===== src/rtl/usb_buffer_pkg.sv =====
// Shared sizing and types for the USB data buffer.
// Pointers carry one extra bit to tell full from empty.
package usb_buffer_pkg;

  localparam int BUF_DEPTH  = 64;
  localparam int BUF_ADDR_W = 6;
  localparam int BUF_DATA_W = 8;

  typedef logic [BUF_ADDR_W:0] ptr_t;
  typedef logic [BUF_ADDR_W:0] occ_t;

endpackage


===== src/rtl/usb_buffer_ptr.sv =====
// Wrapping pointer counter for the USB data buffer.
// Async reset, sync clear (dominant) and count enable.
import usb_buffer_pkg::*;

module usb_buffer_ptr #(
  parameter int W = BUF_ADDR_W + 1
) (
  input  logic         clk,
  input  logic         n_rst,
  input  logic         i_clear,
  input  logic         i_en,
  output logic [W-1:0] o_count
);

  logic [W-1:0] r_count;

  always_ff @(posedge clk or negedge n_rst) begin
    if (!n_rst) begin
      r_count <= '0;
    end else if (i_clear) begin
      r_count <= '0;
    end else if (i_en) begin
      r_count <= r_count + 1'b1;
    end
  end

  assign o_count = r_count;

endmodule


===== src/rtl/usb_data_buffer.sv =====
// 64-byte FWFT FIFO between the AHB register side and
// the USB RX/TX packet engines.
import usb_buffer_pkg::*;

module usb_data_buffer #(
  parameter int DEPTH  = BUF_DEPTH,
  parameter int ADDR_W = BUF_ADDR_W,
  parameter int DATA_W = BUF_DATA_W
) (
  input  logic              clk,
  input  logic              n_rst,
  input  logic              clear,
  input  logic              flush,
  input  logic              store_tx_data,
  input  logic [DATA_W-1:0] tx_data,
  input  logic              get_rx_data,
  output logic [DATA_W-1:0] rx_data,
  input  logic              store_rx_packet_data,
  input  logic [DATA_W-1:0] rx_packet_data,
  input  logic              get_tx_packet_data,
  output logic [DATA_W-1:0] tx_packet_data,
  output logic [ADDR_W:0]   buffer_occupancy,
  output logic              overflow_err,
  output logic              underflow_err
);

  logic [DATA_W-1:0] r_mem [DEPTH];
  logic              r_ovf;
  logic              r_unf;

  logic [ADDR_W:0]   w_wptr;
  logic [ADDR_W:0]   w_rptr;
  logic              w_flush;
  logic              w_empty;
  logic              w_full;
  logic              w_push_req;
  logic              w_pop_req;
  logic              w_push;
  logic              w_pop;
  logic [DATA_W-1:0] w_din;
  logic [DATA_W-1:0] w_head;

  assign w_flush    = clear | flush;
  assign w_push_req = store_tx_data | store_rx_packet_data;
  assign w_pop_req  = get_rx_data | get_tx_packet_data;

  // RX packet engine wins a same-cycle push collision
  assign w_din = store_rx_packet_data ? rx_packet_data
                                      : tx_data;

  assign w_empty = (w_wptr == w_rptr);
  assign w_full  =
    (w_wptr[ADDR_W] != w_rptr[ADDR_W]) &&
    (w_wptr[ADDR_W-1:0] == w_rptr[ADDR_W-1:0]);

  assign w_pop  = w_pop_req & ~w_empty;
  assign w_push = w_push_req & (~w_full | w_pop);

  usb_buffer_ptr #(.W(ADDR_W + 1)) u_wptr (
    .clk     (clk),
    .n_rst   (n_rst),
    .i_clear (w_flush),
    .i_en    (w_push),
    .o_count (w_wptr)
  );

  usb_buffer_ptr #(.W(ADDR_W + 1)) u_rptr (
    .clk     (clk),
    .n_rst   (n_rst),
    .i_clear (w_flush),
    .i_en    (w_pop),
    .o_count (w_rptr)
  );

  always_ff @(posedge clk or negedge n_rst) begin
    if (!n_rst) begin
      for (int i = 0; i < DEPTH; i++) begin
        r_mem[i] <= '0;
      end
    end else if (w_push && !w_flush) begin
      r_mem[w_wptr[ADDR_W-1:0]] <= w_din;
    end
  end

  always_ff @(posedge clk or negedge n_rst) begin
    if (!n_rst) begin
      r_ovf <= 1'b0;
      r_unf <= 1'b0;
    end else if (w_flush) begin
      r_ovf <= 1'b0;
      r_unf <= 1'b0;
    end else begin
      if (w_push_req && w_full && !w_pop) begin
        r_ovf <= 1'b1;
      end
      if (w_pop_req && w_empty) begin
        r_unf <= 1'b1;
      end
    end
  end

  assign w_head = w_empty ? '0
                          : r_mem[w_rptr[ADDR_W-1:0]];

  assign rx_data          = w_head;
  assign tx_packet_data   = w_head;
  assign buffer_occupancy = w_wptr - w_rptr;
  assign overflow_err     = r_ovf;
  assign underflow_err    = r_unf;

endmodule


===== config.mk =====
export PLATFORM = asap7
export DESIGN_NAME = usb_data_buffer
export DESIGN_NICKNAME = d
export VERILOG_FILES = /design/src/rtl/usb_buffer_pkg.sv /design/src/rtl/usb_buffer_ptr.sv /design/src/rtl/usb_data_buffer.sv
export SDC_FILE = /design/constraint.sdc
export NUM_CORES = 1
export LEC_CHECK = 0
export BUFFER_PORTS_ARGS = -buffer_cell BUFx2_ASAP7_75t_R
export CAP_MARGIN = 30
export CORE_MARGIN = 1
export CORE_UTILIZATION = 63
export CORNER = BC
export CTS_BUF_LIST = BUFx4_ASAP7_75t_R BUFx8_ASAP7_75t_R
export DETAILED_ROUTE_END_ITERATION = 12
export PLACE_DENSITY = 0.82
export REMOVE_ABC_BUFFERS = 1
export SYNTH_ARGS = -nofsm -noshare
export SYNTH_HDL_FRONTEND = slang
export SYNTH_SLANG_ARGS = --single-unit

===== constraint.sdc =====
# times in ps, capacitances in fF
create_clock -name clk -period 500 [get_ports clk]
set_input_delay 50 -clock clk [delete_from_list [all_inputs] [get_ports clk]]
set_output_delay 50 -clock clk [all_outputs]
set_load 5 [all_outputs]

==> results of run 1 <==
-- timing repair --
| item | 4_1_cts | 5_1_grt |
|---|---|---|
| resized for setup | 0 | 1 |
| hold endpoints to repair | 41 | 0 |
| hold buffers | 3 | 0 |
| endpoints found under the setup margin | 0 | 2 |
-- metrics by stage --
stage	power, mW	util [%]	area (µm²)	hold slack [ps]
detailed placement	2.02	65.1	432	38.5
global placement	2.01	65.0	431	38.1
floorplan	1.92	-	417	33.1
CTS	3.31	67.5	448	5.82
finish	3.33	67.5	448	11.7
global route	3.40	67.5	448	8.14
-- how the worst min path moves through the flow --
| stage | start | endpoint | slack (ps) | cells past startpoint |
|---|---|---|---|---|
| after floorplan | n_rst | overflow_err$_DFFE_PN0P_ | 33 | 0 |
| after global placement | r_mem[281]$_DFFE_PN0P_ | r_mem[281]$_DFFE_PN0P_ | 38 | 1 |
| after detailed placement | r_mem[281]$_DFFE_PN0P_ | r_mem[281]$_DFFE_PN0P_ | 38 | 1 |
| after CTS | n_rst | r_mem[96]$_DFFE_PN0P_ | 6 | 3 |
| after global routing | n_rst | r_mem[97]$_DFFE_PN0P_ | 8 | 3 |
| final | n_rst | r_mem[31]$_DFFE_PN0P_ | 12 | 3 |
-- power breakdown --
part           total [mW]  switching, mW  internal [mW]
registers            1.52         0.0539           1.46
logic               0.490          0.277          0.213
clock network        1.32          0.559          0.761
total                3.33          0.890           2.44
-- cells by family after synthesis --
| kind of cell | Yosys count | synth area share [%] |
|---|---|---|
| DFF | 528 | 47.3 |
| other | 1 | 0.0103 |
| and+or+nand+nor | 940 | 20.1 |
| adders and majority gates | 7 | 0.269 |
| AOI/OAI and AO/OA | 973 | 24.3 |
| buffers and inverters | 338 | 7.29 |
| xor gates and xnor gates | 18 | 0.700 |
-- metal layers --
| layer | up-vias | track usage [%] | share of wire (%) |
|---|---|---|---|
| M7 | - | 0 | 0 |
| M6 | 0 | 0 | 0.049 |
| M5 | 6 | 2.79 | 2.4 |
| M4 | 214 | 4.81 | 18 |
| M3 | 2963 | 32.4 | 50 |
| M2 | 16646 | 37.7 | 30 |
| M1 | 9830 | - | - |
-- flip-flops by register name, indices dropped and copies added (netlist names) --
register	count
r_mem	512
u_rptr.o_count	7
u_wptr.o_count	7
overflow_err	1
underflow_err	1
-- critical path: stages (launching register included) --
cell and delay [ps]:
DFFASRHQNx1 62, BUFx6f 28, AND2x2 57, AO21x1 16, AO22x1 20, OR4x1 31
AO33x2 34, NOR3x1 16, BUFx2 26
-- Yosys cell counts --
cell type / number
DFFASRHQNx1: 528
OA21x2: 482
NAND2x1: 461
AND2x2: 204
AO21x1: 196
BUFx2: 190
AOI21x1: 116
BUFx6f: 97
AO22x1: 91
OR4x1: 72
OR3x1: 66
OA211x2: 59
AND3x1: 58
OR2x2: 45
INVx1: 35
AO33x2: 20
BUFx3: 10
NOR2x1: 10
NOR3x1: 8
XNOR2x2: 7
XOR2x2: 6
AND4x1: 5
INVx2: 5
NOR2x2: 5
XNOR2x1: 5
MAJx2: 4
AO32x1: 3
FAx1: 3
OAI21x1: 3
AND5x2: 2
NAND2x2: 2
OA31x2: 2
OR5x1: 2
BUFx4f: 1
OA33x2: 1
TIEHIx1: 1
-- final cells by class --
type | instances | share of cell area [%]
inverter | 40 | 0.417
clock buffer | 95 | 3.36
multi-input combinational | 1938 | 42.9
tie | 528 | 5.16
tap | 238 | 1.55
timing repair buffer | 91 | 1.90
clock inverter | 3 | 0.0456
sequential | 528 | 44.7
==> run metrics, run 1 <==
DP Wirelength ~6.5 mm; worst setup margin -9.75 ps; Synth cell types 36; root buffer cell BUFx8; final clock period utilization by the worst path 102%; gr ovfl total 0; worst endpoint required time about 450 ps; Post-CTS Setup Bufs 0; setup violators final 14; Post-Syn Area between 400 and 500 µm²; Bufs on Longest Clock Path 3; IO Pins 49; R2R depth 7; largest net degree at the start of global routing about 140; non-filler cells, final around 3500; r2r setup slk around 130 ps; TritonCTS sink count approximately 530; Leak 263 nW; leading cell types in the layout, fill and taps excluded 528 x DFFASRHQNx1, 528 x TIEHIx1, 482 x OA21x2, 461 x NAND2x1, 204 x AND2x2; share of layout cells above drive strength 1 32.1%; Inst Count DP 3360; GP Congestion between 0.6 and 0.7; CTS tree done; number of max-cap violations 0; yosys warns 1; min-delay worst type in2async; M3 Wirelength between 5 and 6 mm; Post-Syn Instances about 2800; Port Buffers 48; post-place setup slack approximately 120 ps; initial DRC count between 700 and 800; global-route wire length before repair approximately 15 mm; area of the multi-input gates approximately 190 µm²; via/cell ratio about 8.6; Slew Viols, Final 11; worst-skew pair later-pin latency 71 ps; Worst Tran Pin Value between 300 and 400 ps; most area-consuming cells after synthesis DFFASRHQNx1 47%, OA21x2 12%, NAND2x1 9.5%; leading area contributor after synthesis DFFASRHQNx1; critical path class reg2out; Detailed Route WL ~10 mm; Pre-Repair DR Iteration Count 4; H-tree depth 2; total die area approximately 800 µm²; Rel. slew slack -1.59%; post-synth top area share 47.3%; Routed WL per cell roughly 3.0 µm; Initial Utilization 63.7%; worst setup path end tx_packet_data[6]; TNS Setup -57.9 ps; Total GRT Usage 15.8%; Crit Reg-Reg Startpoint u_rptr.o_count[5]$_DFFE_PN0P_; Cell Rows between 90 and 100; outcome finished, violations left; core area between 600 and 700 µm²; worst r2r dst r_mem[53]$_DFFE_PN0P_; CP endpoint kind primary output; Worst-path clk slew 12 ps; maximum VDD drop around 2.7 mV; area delta synth->final 5.86%; sequential fraction of the synthesis area 47.3%; final hold violation count 0; die width about 28 µm; via count between 20000 and 30000; Sequential Area ~200 µm²; CP Launch Point u_rptr.o_count[0]$_DFFE_PN0P_; M4 WL post-DR approximately 1.8 mm; Min Clock Period, post-route 510 ps; Mean Syn Cell Area 0.151 µm²; Fillers roughly 3300; total CTS buffers 60; Worst Skew 6.36 ps; FMAX roughly 2000 MHz; Routed Antenna Nets 0; Setup crit start kind register; P per Cell Area approximately 7400 nW/µm²; Yosys reg bits 528; die height ~28 µm; Final #Nets 3214; Critical Path AT ~460 ps; number of global-route vias before repair approximately 26000; worst-path maximum fanout approximately 140; DRC violations left 0; total inserted antenna cells 0; failing checks max-slew violations, negative setup slack; wl on M2 ~3.0 mm; RSZ-0062 raised after global routing false
Power figures use the tool's default switching activity.
==> run 2, diff against run 1 <==
- CELL_PAD_IN_SITES_DETAIL_PLACEMENT: not set -> 1
- CELL_PAD_IN_SITES_GLOBAL_PLACEMENT: not set -> 1
- CORE_UTILIZATION: 63 -> 38
- PLACE_DENSITY: 0.82 -> not set
- PLACE_DENSITY_LB_ADDON: not set -> 0.1
==> run metrics, run 2 (synthesis results as in run 1) <==
die width between 30 and 40 µm; total inserted antenna cells 0; min-delay worst type in2async; worst endpoint required time between 400 and 500 ps; via/cell ratio 8.42; Worst Tran Pin Value between 300 and 400 ps; largest register by flop count r_mem; Setup crit start kind register; worst setup margin a little under 10 ps; post-route design area about 450 µm²; Int Power roughly 2.6 mW; share of layout cells above drive strength 1 32.6%; total CTS buffers 68; total die area approximately 1300 µm²; Min Clock Period, post-route a little under 500 ps; leading cell types in the layout, fill and taps excluded 528 x DFFASRHQNx1, 528 x TIEHIx1, 482 x OA21x2, 461 x NAND2x1, 196 x AO21x1; Critical Path AT roughly 440 ps; Reg power frac a little over two fifths; Worst-path clk slew around 12 ps; P per Cell Area between 7000 and 8000 nW/µm²; RSZ-0062 raised after global routing false; Initial Utilization about two fifths; initial DRC count between 600 and 700; cells along the critical path INVx2 > AND2x2 > BUFx6f > OA211x2 > OR4x1 > AO33x2 > NOR3x1 > BUFx2; Inst Count DP around 3400; DP Wirelength between 7 and 8 mm; number of global-route vias before repair 26048; CP endpoint kind primary output; IO Pins between 40 and 50; fin util 41.1%; wl on M2 a little over 5 mm; Detailed Route WL about 12 mm; Comb pwr share about 14%; final clock period utilization by the worst path a little over nine tenths; Crit Reg-Reg Startpoint u_rptr.o_count[5]$_DFFE_PN0P_; Final #Nets 3235; Cell Area, Placed roughly 440 µm²; Total GRT Usage 11.4%; gr ovfl total 0; area delta synth->final 7.55%; Pre-Repair DR Iteration Count 4; clock share of power about 42%; Rel. slew slack between 4 and 5%; R2R depth 6; critical path class reg2out; non-filler cells, final 3558; TritonCTS sink count around 530; critical path's largest stage delay ~70 ps; Cell Rows 123; r2r setup slk around 110 ps; TNS Setup 0 ps; Worst Skew around 6 ps; Routed WL per cell 3.42 µm; worst-path maximum fanout 38; Sw Pwr between 0.9 and 1 mW; Leak ~270 nW; post-place setup slack between 100 and 150 ps; Bufs on Longest Clock Path 3; Fillers around 6400; WHS between 10 and 15 ps; outcome complete, no violations; worst-skew pair later-pin latency 72 ps; max reg flops 512; root buffer cell BUFx8; via count approximately 30000; overall power 3.50 mW; final hold violation count 0; worst r2r dst r_mem[466]$_DFFE_PN0P_; CTS tree done; FMAX between 2000 and 2500 MHz; H-tree depth 3; setup violators final 0; number of max-cap violations 0; Slew Viols, Final 0; DRC violations left 0; GP Congestion between 0.5 and 0.6; M3 Wirelength slightly below 6 mm; largest net degree at the start of global routing 274; die height between 30 and 40 µm; core area roughly 1100 µm²; Routed Antenna Nets 0; maximum VDD drop between 2 and 3 mV; Port Buffers 48; CP max-delay cell DFFASRHQNx1; Sw Ratio a little over a quarter; M4 WL post-DR roughly 1.1 mm; global-route wire length before repair 17.4 mm
==> run 2: per-layer routing <==
metal  global-route usage, %  vias to the layer above  part of all wire (%)
M1                         -                     9874                     -
M6                         0                        0                     0
M5                      1.61                        2                   1.6
M3                      22.2                     1760                    48
M2                      29.5                    18151                    42
M7                         0                        -                     0
M4                      2.42                      180                   8.7
==> run 2: worst max-delay path: cells and delay by family, from the launching register on <==
| family | cells | cell delay, ps |
|---|---|---|
| AND/OR/NAND/NOR | 3 | 96 |
| buffers and inverters | 3 | 84 |
| AO/OA/AOI/OAI | 2 | 83 |
| flip-flops | 1 | 71 |
==> run 2: area by class of cell <==
| type | instances | area [µm²] | area share (%) |
|---|---|---|---|
| Clock buffer | 109 | 17.2 | 3.79 |
| Clock inverter | 3 | 0.190 | 0.0417 |
| Inverter | 40 | 1.85 | 0.407 |
| Multi-Input combinational cell | 1938 | 193 | 42.4 |
| Sequential cell | 528 | 200 | 44.0 |
| Tap cell | 308 | 8.98 | 1.98 |
| Tie cell | 528 | 23.1 | 5.08 |
| Timing Repair Buffer | 104 | 10.4 | 2.29 |
==> run 2: worst max-delay path by stage <==
| stage | to | startpoint |
|---|---|---|
| global route | rx_data[1] | u_rptr.o_count[1]$_DFFE_PN0P_ |
| finish | rx_data[6] | u_rptr.o_count[1]$_DFFE_PN0P_ |
| CTS | rx_data[0] | u_rptr.o_count[0]$_DFFE_PN0P_ |
| floorplan | rx_data[4] | u_rptr.o_count[0]$_DFFE_PN0P_ |
| global placement | rx_data[0] | u_rptr.o_count[0]$_DFFE_PN0P_ |
| detailed placement | rx_data[0] | u_rptr.o_count[0]$_DFFE_PN0P_ |
==> run 2: power by group through the flow <==
| stage | clock, mW | sequential (mW) | combinational, mW |
|---|---|---|---|
| global route | 1.55 | 1.52 | 0.530 |
| floorplan | 0 | 1.55 | 0.373 |
| finish | 1.47 | 1.52 | 0.507 |
| CTS | 1.49 | 1.52 | 0.503 |
| detailed placement | 0 | 1.55 | 0.500 |
| global placement | 0 | 1.54 | 0.491 |
==> run 2: what timing repair did <==
action / in CTS / in global routing
endpoints found under the hold margin: 25 / 0
hold buffers: 2 / 0
setup buffers: 0 / 2
setup endpoints to repair: 0 / 16
resized for setup: 0 / 17
==> run 3, diff against run 2 <==
- ABC_AREA: not set -> 1
- CORE_UTILIZATION: 38 -> 45
==> run metrics, run 3 <==
Slew Viols, Final 32; Rel. slew slack -10.6%; overall power between 2 and 3 mW; Cell Rows ~130; leading area contributor after synthesis DFFASRHQNx1; non-filler cells, final around 5000; top cells by count, synth 844 x OAI21x1, 546 x INVx1, 539 x NOR2x1, 528 x DFFASRHQNx1, 484 x NAND3x1; r2r setup slk slightly below 100 ps; Setup crit start kind register; cells along the critical path BUFx3 > BUFx6f > NOR2x1 > OAI21x1 > AOI21x1 > OAI21x1 > AOI21x1 > OAI21x1 > AOI21x1 > BUFx2; die height roughly 38 µm; final hold violation count 0; ys flop type DFFASRHQNx1; Critical Path AT between 400 and 500 ps; max reg flops roughly 510; total die area about 1400 µm²; Routed WL per cell roughly 3.2 µm; M4 WL post-DR roughly 1.2 mm; M3 Wirelength around 8 mm; Min Clock Period, post-route roughly 450 ps; fin util ~48%; WHS about 11 ps; maximum VDD drop about 1.9 mV; CP max-delay cell DFFASRHQNx1; Worst Tran Pin Value between 300 and 400 ps; core area 1280 µm²; via/cell ratio approximately 7.9; most area-consuming cells after synthesis DFFASRHQNx1 34%, OAI21x1 17%, NAND3x1 13%; yosys warns 1; TritonCTS sink count about 530; DRC violations left 0; post-place setup slack around 130 ps; Pre-Repair DR Iteration Count 4; root buffer cell BUFx8; largest register by flop count r_mem; DP Wirelength between 9 and 10 mm; GP Congestion 0.552; Worst-path clk slew between 10 and 15 ps; P per Cell Area between 4000 and 5000 nW/µm²; Port Buffers 48; Synth cell types 32; worst-skew pair later-pin latency between 70 and 80 ps; failing checks max-slew violations; critical path class reg2out; highest metal used M5; commonest non-fill, non-tap cell in the layout OAI21x1; total CTS buffers 69; Final #Nets approximately 4600; min-delay worst type in2reg; number of global-route vias before repair 35762; FFs w/ async S/R, synth 100%; total inserted antenna cells 0; worst endpoint required time roughly 450 ps; via count 39279; global-route wire length before repair approximately 23 mm; initial DRC count 523; H-tree depth 3; Initial Utilization roughly 45%; leading cell type by number of instances after synthesis OAI21x1; wl on M2 ~6.3 mm; CP endpoint kind primary output; Fillers between 8000 and 9000; CP bufs+invs 3; final clock period utilization by the worst path between 90% and 100%; gr ovfl total 0; Post-Syn Area 581 µm²; share of layout cells above drive strength 1 between 10% and 20%; post-synth top area share about 34%; sequential fraction of the synthesis area approximately 34%; largest net degree at the start of global routing 95; die width between 30 and 40 µm; outcome finished, violations left; Bufs on Longest Clock Path 3; Mean Syn Cell Area 0.140 µm²; Routed Antenna Nets 0; area delta synth->final 5.84%; Inst Count DP slightly below 5000; worst-path maximum fanout 52; Post-Syn Instances slightly above 4000; Worst Skew 5.32 ps; critical path's largest stage delay between 50 and 60 ps; RSZ-0062 raised after global routing false; worst setup margin between 40 and 50 ps; number of max-cap violations 0; post-CTS resize count 0; leading cell types in the layout, fill and taps excluded 844 x OAI21x1, 539 x NOR2x1, 534 x INVx1, 528 x DFFASRHQNx1, 528 x TIEHIx1; Yosys reg bits 528; Crit path max-delay family buffers and inverters; Leak approximately 310 nW; Total GRT Usage between 10% and 20%; setup violators final 0; FMAX 2220 MHz; Detailed Route WL about 16 mm; CTS tree done; IO Pins 49
-- run 3: cell types whose count changed after synthesis, moves of 180 or more --
cell / change
NOR2x1: +529
NAND3x1: +484
INVx1: +511
AND2x2: -189
OAI21x1: +841
OA21x2: -479
AO21x1: -180
-- run 3: metal layers --
metal  track usage (%)  up-vias
M6                   0        0
M3                27.7     1898
M5                1.69        0
M7                   0        -
M2                32.3    23780
M1                   -    13424
M4                1.78      177
-- run 3: area by class of cell --
class	count	area, µm²	area share [%]
clock buffers	113	17.9	2.91
clock inverters	1	0.0583	0.00949
inverters	547	24.3	3.95
multi-input cells	2686	317	51.5
flip-flops and latches	528	200	32.6
well taps	331	9.65	1.57
tie cells	528	23.1	3.76
repair buffers	216	22.7	3.69
-- run 3: logic make-up (layout without fill, tap and decap cells) --
group                      Yosys count  in the layout  share of synthesized area [%]
adders and majority gates            4              4                          0.128
xor gates and xnor gates            16             16                          0.442
other                                1            528                        0.00753
AOI/OAI and AO/OA                 1041           1041                           20.8
buffers and inverters              931            877                           11.2
and+or+nand+nor                   1625           1625                           32.9
DFF                                528            528                           34.5
-- run 3: where the power goes --
part | internal, mW | switching [mW]
registers | 0.909 | 0.0154
logic | 0.0912 | 0.356
clock network | 0.903 | 0.615
-- run 3: repair_timing --
action | 4_1_cts | 5_1_grt
endpoints found under the hold margin | 26 | 0
setup buffers | 0 | 0
hold buffers | 4 | 0
-- run 3: tightest hold or removal path, cell delays in order --
cell,delay [ps]
BUFx2,12
OA21x2,16
OA21x2,16
-- run 3: path summary, 6_finish.rpt --
path	startpoint	end	cells after the start
worst max-delay path	u_rptr.o_count[0]$_DFFE_PN0P_	tx_packet_data[2]	10
worst min-delay path	get_rx_data	underflow_err$_DFFE_PN0P_	3
worst max register to register	u_wptr.o_count[1]$_DFFE_PN0P_	r_mem[294]$_DFFE_PN0P_	9
worst min register to register	r_mem[1]$_DFFE_PN0P_	r_mem[1]$_DFFE_PN0P_	1
max in group asynchronous	n_rst	r_mem[128]$_DFFE_PN0P_	4
min in group asynchronous	n_rst	r_mem[402]$_DFFE_PN0P_	3
-- run 3: metrics by stage --
stage	instance area [µm²]	TNS (ps)
4_1_cts	614	0
3_5_place_dp	596	0
6_report	615	0
3_3_place_gp	595	0
2_1_floorplan	563	-477824
5_1_grt	615	0
